## config.mk

```make
export PLATFORM = ihp-sg13g2
export DESIGN_NAME = player_input_encoder_flat
export DESIGN_NICKNAME = d
export VERILOG_FILES = /design/src/rtl/fighting_pkg.sv /design/src/rtl/player_input_encoder_if.sv /design/src/rtl/button_debouncer.sv /design/src/rtl/player_input_encoder.sv /design/src/flat_wrapper.sv
export SDC_FILE = /design/constraint.sdc
export NUM_CORES = 1
export LEC_CHECK = 0
export BUFFER_PORTS_ARGS = -buffer_cell sg13g2_buf_2
export CORE_MARGIN = 30
export CORE_UTILIZATION = 52
export DETAILED_ROUTE_END_ITERATION = 8
export PLACE_DENSITY_LB_ADDON = 0.3
export SYNTH_ARGS = -nofsm -noshare
export SYNTH_HDL_FRONTEND = slang
export SYNTH_SLANG_ARGS = --single-unit
export TNS_END_PERCENT = 30
```

## constraint.sdc

```tcl
create_clock -name clk -period 1.2 [get_ports clk]
set_input_delay 0 -clock clk [delete_from_list [all_inputs] [get_ports clk]]
set_output_delay 0 -clock clk [all_outputs]
set_load 0.1 [all_outputs]
```

## src/rtl/fighting_pkg.sv

```systemverilog
// -----------------------------------------------------------------------------
// fighting_pkg
//   Constants and helpers shared by the player input encoder and the game core.
//   Holds the bit position of every action in the 6-bit command word, the word
//   type, and the conflict-resolution function applied to each tick's actions.
// -----------------------------------------------------------------------------
package fighting_pkg;

  localparam int ACT_W       = 6;
  localparam int ACT_LEFT    = 0;
  localparam int ACT_RIGHT   = 1;
  localparam int ACT_ATTACK  = 2;
  localparam int ACT_DEFEND  = 3;
  localparam int ACT_JUMP    = 4;
  localparam int ACT_SPECIAL = 5;

  typedef logic [ACT_W-1:0] act_t;

  // Result of resolving one tick's raw action set.
  typedef struct packed {
    act_t word;
    logic conflict;
  } resolve_t;

  // Drops mutually exclusive or forbidden actions in a fixed priority order.
  // Each rule looks at the raw set, so dropping LEFT/RIGHT never hides an
  // ATTACK/DEFEND clash and vice versa.
  function automatic resolve_t resolve_actions(input act_t raw,
                                               input logic special_blocked);
    resolve_t r;
    r.word     = raw;
    r.conflict = 1'b0;
    if (raw[ACT_LEFT] && raw[ACT_RIGHT]) begin
      r.word[ACT_LEFT]  = 1'b0;
      r.word[ACT_RIGHT] = 1'b0;
      r.conflict        = 1'b1;
    end
    // Defending wins over attacking.
    if (raw[ACT_ATTACK] && raw[ACT_DEFEND]) begin
      r.word[ACT_ATTACK] = 1'b0;
      r.conflict         = 1'b1;
    end
    if (raw[ACT_SPECIAL] && special_blocked) begin
      r.word[ACT_SPECIAL] = 1'b0;
      r.conflict          = 1'b1;
    end
    return r;
  endfunction

endpackage

```

## src/rtl/player_input_encoder_if.sv

```systemverilog
// -----------------------------------------------------------------------------
// player_input_encoder_if
//   Command bus between one player's input encoder (master) and the game core
//   (slave).
//
//   Handshake: the game core pulses tick for one clk to request a step. The
//   encoder answers with cmd_valid high for exactly the following clk;
//   player_input and conflict are meaningful only while cmd_valid is high and
//   are held at zero otherwise. There is no ready/backpressure: the core must
//   accept the word in that single cycle.
//
//   Signals
//     tick          core -> encoder   one-cycle game-step strobe
//     player_input  encoder -> core   action word, one bit per ACT_* index
//     cmd_valid     encoder -> core   qualifies player_input
//     conflict      encoder -> core   resolution dropped an action this word
//     cooldown_busy encoder -> core   SPECIAL currently refused
//     btn_stable    encoder -> core   debounced button levels (observability)
// -----------------------------------------------------------------------------
interface player_input_encoder_if;
  import fighting_pkg::*;

  logic tick;
  act_t player_input;
  logic cmd_valid;
  logic conflict;
  logic cooldown_busy;
  act_t btn_stable;

  modport master (
    input  tick,
    output player_input,
    output cmd_valid,
    output conflict,
    output cooldown_busy,
    output btn_stable
  );

  modport slave (
    output tick,
    input  player_input,
    input  cmd_valid,
    input  conflict,
    input  cooldown_busy,
    input  btn_stable
  );

endinterface

```

## src/rtl/button_debouncer.sv

```systemverilog
// -----------------------------------------------------------------------------
// button_debouncer
//   One button line: two-flop synchroniser, stability counter, press strobe.
//
//   Ports
//     clk       system clock
//     rst       synchronous active-high reset
//     raw_i     asynchronous raw button level, 1 = pressed
//     stable_o  debounced level
//     press_o   combinational strobe, high in the cycle whose clock edge
//               turns stable_o from 0 to 1 (so the edge that registers the
//               new level can also capture the press)
// -----------------------------------------------------------------------------
module button_debouncer #(
  parameter int DEBOUNCE_CYCLES = 4,
  parameter int CNT_W           = 4
) (
  input  logic clk,
  input  logic rst,
  input  logic raw_i,
  output logic stable_o,
  output logic press_o
);

  localparam logic [CNT_W-1:0] CNT_LAST = CNT_W'(DEBOUNCE_CYCLES - 1);

  logic             sync1_q;
  logic             sync2_q;
  logic             stable_q;
  logic             stable_d;
  logic [CNT_W-1:0] cnt_q;
  logic [CNT_W-1:0] cnt_d;

  // The counter tracks how long the synchronised level has disagreed with the
  // accepted level; any agreement (a bounce back) restarts the count.
  always_comb begin
    stable_d = stable_q;
    cnt_d    = '0;
    if (sync2_q != stable_q) begin
      if (cnt_q == CNT_LAST) begin
        stable_d = sync2_q;
      end else begin
        cnt_d = cnt_q + CNT_W'(1);
      end
    end
  end

  always_ff @(posedge clk) begin
    if (rst) begin
      sync1_q  <= 1'b0;
      sync2_q  <= 1'b0;
      stable_q <= 1'b0;
      cnt_q    <= '0;
    end else begin
      sync1_q  <= raw_i;
      sync2_q  <= sync1_q;
      stable_q <= stable_d;
      cnt_q    <= cnt_d;
    end
  end

  assign stable_o = stable_q;
  assign press_o  = stable_d & ~stable_q;

endmodule

```

## src/rtl/player_input_encoder.sv

```systemverilog
// -----------------------------------------------------------------------------
// player_input_encoder
//   Producer side of one player's 6-bit command bus. Debounces the buttons,
//   collects press events between game ticks, adds auto-repeat moves for a
//   held LEFT/RIGHT, resolves conflicting actions and emits exactly one
//   registered command word in the clk after each tick.
//
//   Ports
//     clk      system clock
//     rst      synchronous active-high reset (wins over tick)
//     btn_raw  asynchronous raw buttons, bit i = action ACT_* i, 1 = pressed
//     bus      command bus, master side (tick in; word/valid/conflict/
//              cooldown_busy/btn_stable out)
// -----------------------------------------------------------------------------
module player_input_encoder
  import fighting_pkg::*;
#(
  parameter int DEBOUNCE_CYCLES = 4,
  parameter int REPEAT_TICKS    = 8,
  parameter int COOLDOWN_TICKS  = 3,
  parameter int CNT_W           = 4
) (
  input  logic                   clk,
  input  logic                   rst,
  input  logic [ACT_W-1:0]       btn_raw,
  player_input_encoder_if.master bus
);

  localparam logic [CNT_W-1:0] REP_LAST  = CNT_W'(REPEAT_TICKS - 1);
  localparam logic [CNT_W-1:0] COOL_LOAD = CNT_W'(COOLDOWN_TICKS);

  act_t stable;
  act_t press;

  // ---------------------------------------------------------------------------
  // Per-button synchronise + debounce
  // ---------------------------------------------------------------------------
  for (genvar g = 0; g < ACT_W; g++) begin : g_btn
    button_debouncer #(
      .DEBOUNCE_CYCLES (DEBOUNCE_CYCLES),
      .CNT_W           (CNT_W)
    ) u_debouncer (
      .clk      (clk),
      .rst      (rst),
      .raw_i    (btn_raw[g]),
      .stable_o (stable[g]),
      .press_o  (press[g])
    );
  end

  // ---------------------------------------------------------------------------
  // State
  // ---------------------------------------------------------------------------
  act_t             pending_q,  pending_d;
  logic [CNT_W-1:0] rep_cnt_q,  rep_cnt_d;
  logic [CNT_W-1:0] cooldown_q, cooldown_d;
  act_t             word_q,     word_d;
  logic             valid_q,    valid_d;
  logic             conflict_q, conflict_d;

  // ---------------------------------------------------------------------------
  // Auto-repeat for a single held direction
  // ---------------------------------------------------------------------------
  logic lr_one;
  logic lr_press;
  logic dir_pending;
  logic repeat_hit;
  act_t dir_mask;

  assign lr_one   = stable[ACT_LEFT] ^ stable[ACT_RIGHT];
  assign lr_press = press[ACT_LEFT] | press[ACT_RIGHT];

  always_comb begin
    dir_mask             = '0;
    dir_mask[ACT_RIGHT]  = stable[ACT_RIGHT];
    dir_mask[ACT_LEFT]   = ~stable[ACT_RIGHT];
  end

  // A fresh press of the held direction already yields a move this tick, so
  // that tick must not also advance the repeat count.
  assign dir_pending = |((pending_q | press) & dir_mask);

  assign repeat_hit = bus.tick & lr_one & ~lr_press & ~dir_pending &
                      (rep_cnt_q == REP_LAST);

  // Releases need no explicit clear: releasing the only held direction makes
  // lr_one false, and releasing one of two held directions starts from a
  // counter that the both-held state already kept at zero.
  always_comb begin
    rep_cnt_d = rep_cnt_q;
    if (!lr_one || lr_press) begin
      rep_cnt_d = '0;
    end else if (bus.tick && !dir_pending) begin
      rep_cnt_d = repeat_hit ? '0 : rep_cnt_q + CNT_W'(1);
    end
  end

  // ---------------------------------------------------------------------------
  // Action collection, resolution and cooldown
  // ---------------------------------------------------------------------------
  act_t     raw_actions;
  resolve_t res;

  always_comb begin
    raw_actions = pending_q | press;
    if (repeat_hit) begin
      raw_actions = raw_actions | dir_mask;
    end
    res = resolve_actions(raw_actions, cooldown_q != '0);
  end

  always_comb begin
    pending_d  = pending_q | press;
    cooldown_d = cooldown_q;
    word_d     = '0;
    valid_d    = 1'b0;
    conflict_d = 1'b0;
    if (bus.tick) begin
      // Presses landing on the tick cycle are consumed by this word.
      pending_d  = '0;
      word_d     = res.word;
      valid_d    = 1'b1;
      conflict_d = res.conflict;
      if (res.word[ACT_ATTACK]) begin
        cooldown_d = COOL_LOAD;
      end else if (cooldown_q != '0) begin
        cooldown_d = cooldown_q - CNT_W'(1);
      end
    end
  end

  always_ff @(posedge clk) begin
    if (rst) begin
      pending_q  <= '0;
      rep_cnt_q  <= '0;
      cooldown_q <= '0;
      word_q     <= '0;
      valid_q    <= 1'b0;
      conflict_q <= 1'b0;
    end else begin
      pending_q  <= pending_d;
      rep_cnt_q  <= rep_cnt_d;
      cooldown_q <= cooldown_d;
      word_q     <= word_d;
      valid_q    <= valid_d;
      conflict_q <= conflict_d;
    end
  end

  // ---------------------------------------------------------------------------
  // Outputs
  // ---------------------------------------------------------------------------
  assign bus.player_input  = word_q;
  assign bus.cmd_valid     = valid_q;
  assign bus.conflict      = conflict_q;
  assign bus.cooldown_busy = (cooldown_q != '0);
  assign bus.btn_stable    = stable;

endmodule

```

## src/flat_wrapper.sv

```systemverilog
// flat-port wrapper written by rule: the top's interface ports become plain ports
module player_input_encoder_flat import fighting_pkg::*;
#(
  parameter int DEBOUNCE_CYCLES = 4,
  parameter int REPEAT_TICKS    = 8,
  parameter int COOLDOWN_TICKS  = 3,
  parameter int CNT_W           = 4
)
  (clk, rst, btn_raw, bus_tick, bus_player_input, bus_cmd_valid, bus_conflict, bus_cooldown_busy, bus_btn_stable);
  player_input_encoder_if bus_i ();
  input  logic clk;
  input  logic rst;
  input  logic [ACT_W-1:0] btn_raw;
  input wire logic [$bits(bus_i.tick)-1:0] bus_tick;
  output wire logic [$bits(bus_i.player_input)-1:0] bus_player_input;
  output wire logic [$bits(bus_i.cmd_valid)-1:0] bus_cmd_valid;
  output wire logic [$bits(bus_i.conflict)-1:0] bus_conflict;
  output wire logic [$bits(bus_i.cooldown_busy)-1:0] bus_cooldown_busy;
  output wire logic [$bits(bus_i.btn_stable)-1:0] bus_btn_stable;
  assign bus_i.tick = bus_tick;
  assign bus_player_input = bus_i.player_input;
  assign bus_cmd_valid = bus_i.cmd_valid;
  assign bus_conflict = bus_i.conflict;
  assign bus_cooldown_busy = bus_i.cooldown_busy;
  assign bus_btn_stable = bus_i.btn_stable;
  player_input_encoder #(.DEBOUNCE_CYCLES(DEBOUNCE_CYCLES), .REPEAT_TICKS(REPEAT_TICKS), .COOLDOWN_TICKS(COOLDOWN_TICKS), .CNT_W(CNT_W)) u_core (.clk(clk), .rst(rst), .btn_raw(btn_raw), .bus(bus_i));
endmodule
```

==> flow_metrics.tcl <==
set metrics [dict create \
    slowest_delay_ns 0.24 \
    design_area_um2 6410 \
    fp.coreArea_um2 9720 \
    place_ws_ns 0.0611 \
    clk_latency_ns 0.33 \
    r2r_slack_ns 0.04 \
    drt_iter0_markers 86 \
    area_growth_pct 24.6 \
    die_w_um 159 \
    dpl.hpwl_um 5660 \
    hold_path_class "in -> reg" \
    crit_fanout 4 \
    final_cells 405 \
    fin_ws_ns 0.0395 \
    holdWs_ns 0.197 \
    antenna_found_initial 0 \
    ys_seq_elements 64 \
    avgRoutedWirePerCell_um 18.3 \
    drt-pass1-iter-count 4 \
    setup_viol 0 \
    min_period_ns 1.16 \
    grt_overflow_total 0 \
    yosysSeqAreaShare_pct 61.0 \
    fill_cells 477 \
    cellPowerDensity_nw_per_um2 721 \
    drv_fanout 1 \
    synth_cell_types 28 \
    hold_path.startpoint "rst" \
    r2r-start "u_core.g_btn[1].u_debouncer.cnt_q[3]" \
    status "complete, but fails checks" \
    grt_start_max_net_pins 17 \
    worstRegToRegCells 5 \
    cts_setup_buffers 0 \
    io_buffers 23 \
    slew_headroom_pct 91.1 \
    cts_made_buffers 17 \
    crit_type "reg -> reg" \
    grt_pass1_wl_um 12100 \
    cp.required_ns 1.41 \
    worst_pin_slew_ns 0.222 \
    fin_util_pct 65.9 \
    clkSlewWorstSetupHoldPaths_ns 0.03 \
    initial_utilization_pct 52.9 \
    io-pin-count 24 \
    cts_tree "built" \
    min_period_over_period_pct 96.7 \
    drive_gt1_share_pct 11.6 \
    nNetsFinal 416 \
    drc 0 \
    worstSetupStartpointType "flop" \
    cp_top_family "simple AND/OR/NAND/NOR gates" \
    max_clock_freq_mhz 862 \
    failed_checks "fanout limit" \
    arrival_ns 1.37 \
    synthesis.area_um2 5140 \
    vias 2049 \
    maxCapViolations 0 \
    fp.dieH_um 159 \
    grt_pass1_vias 2136 \
    ys.flop_type "dfrbpq_1" \
    crit_chain "nor2_1 > nand4_1 > a22oi_1 > or3_1 > and4_1" \
    cp_slowest_cell "nand4_1" \
    slew_violations 0 \
    die-area_um2 25400 \
    finalWeightedCongestion 0.496 \
    clock_skew_ns 0.00322 \
    nWellTaps 0 \
    rsz0062_at_grt "yes" \
    synth_cells 286 \
    post-place-cells 380 \
    ant_nets 0 \
    crit_path_end_kind "flop" \
    ir_worst_vdd_uv 6150 \
    viasPerCell 5.06 \
    diodes 0 \
    synth_warnings 1 \
    cts.path.max_buffers 2 \
    whs_path_depth 3 \
    mostFrequentLayoutCells "64 x dfrbpq_1, 64 x tiehi, 41 x nor2_1" \
    dpl_cell_area_um2 5870 \
    cts_sinks 64 \
    cts_max_level 4 \
    rows 26 \
    hold_viol 0 \
    crit_buf_inv 0 \
    cts-root-buf "buf_4" \
    r2r-end "u_core.bus.player_input[0]" \
    hold-path-endpoint "u_core.g_btn[0].u_debouncer.sync2_q" \
    avgSynthCellArea_um2 18.0 \
    fin_tns_setup_ns 0 \
    grtUsageTotal_pct 4.21 \
    routed_wl_um 7430 \
    p_total_mw 4.62 \
    cellLeakagePower_nw 241 \
]
==> final cells by class <==
type | instances | area [um^2] | area share (%)
Sequential cell | 64 | 3140 | 48.9
Multi-Input combinational cell | 195 | 1850 | 28.9
Timing Repair Buffer | 48 | 472 | 7.36
Tie cell | 64 | 464 | 7.25
Clock buffer | 17 | 392 | 6.12
Inverter | 17 | 92.5 | 1.44
==> power by group <==
group / internal, mW / switching [mW]
clock: 1.00 / 0.548
combinational: 0.0522 / 0.0858
sequential: 2.92 / 0.0124
==> sequential cells by signal (all words and copies together), names as in the netlist <==
signal / flops
u_core.bus.conflict: 1
u_core.g_btn.u_debouncer.cnt_q: 24
u_core.bus.cmd_valid: 1
u_core.rep_cnt_q: 4
u_core.g_btn.u_debouncer.stable_o: 6
u_core.g_btn.u_debouncer.sync1_q: 6
u_core.pending_q: 6
u_core.g_btn.u_debouncer.sync2_q: 6
u_core.bus.player_input: 6
u_core.cooldown_q: 4
==> repair_timing <==
item	in CTS	in global routing
gates resized for setup	2	2
hold endpoints to repair	12	0
gates cloned	0	0
pin swaps	0	1
hold buffers	8	0
endpoints found under the setup margin	1	4
==> worst reg2reg max path: cells and delay by family (launching register included) <==
| family | cells | stage delay, ns |
|---|---|---|
| compound gates | 1 | 0.21 |
| flops | 1 | 0.19 |
| simple gates | 4 | 0.64 |
==> how the worst max path moves through the flow <==
| stage | from | end | slack, ns | depth (start not counted) |
|---|---|---|---|---|
| 6_report | u_core.g_btn[1].u_debouncer.cnt_q[3] | u_core.bus.player_input[0] | 0.04 | 5 |
| 5_1_grt | u_core.g_btn[1].u_debouncer.cnt_q[3] | u_core.bus.player_input[0] | -0.02 | 5 |
| 4_1_cts | u_core.cooldown_q[0] | bus_cooldown_busy | 0.03 | 4 |
| 3_5_place_dp | u_core.g_btn[1].u_debouncer.stable_o | u_core.bus.player_input[0] | 0.06 | 6 |
| 3_3_place_gp | u_core.g_btn[1].u_debouncer.cnt_q[3] | u_core.bus.player_input[0] | 0.10 | 5 |
| 2_1_floorplan | u_core.g_btn[0].u_debouncer.cnt_q[0] | u_core.bus.player_input[0] | 0.01 | 5 |
==> synthesized netlist by cell type (all sizes together) (4+ instances only) <==
master | instances | area [um^2]
nand2 | 18 | 131
dfrbpq | 64 | 3140
nand4 | 4 | 43.5
o21ai | 13 | 118
nor2b | 26 | 236
nand3 | 10 | 90.7
buf | 9 | 65.3
inv | 17 | 92.5
nor3 | 14 | 127
nand2b | 6 | 54.4
a21oi | 19 | 178
xor2 | 4 | 58.1
and2 | 9 | 81.6
nor2 | 41 | 298
xnor2 | 12 | 174
==> metal layers <==
metal   track usage, %  part of all wire (%)  wire length, um
Metal2            10.4                    56             4190
Metal3            6.84                    43             3200
Metal4               0                  0.44               33
Metal5               0                 0.040                3
==> kinds of logic (layout without fill, tap and decap cells) <==
logic type      Yosys count  count (layout)  share of synthesized area, %
compound gates           40              40                          7.69
flops                    64              64                          61.0
simple gates            138             138                          23.3
xor+xnor                 16              16                          4.52
buf+inv                  26              82                          3.07
mux                       1               1                         0.353
other cells               1              64                         0.141
No activity file was read; power rests on OpenSTA's default activity.
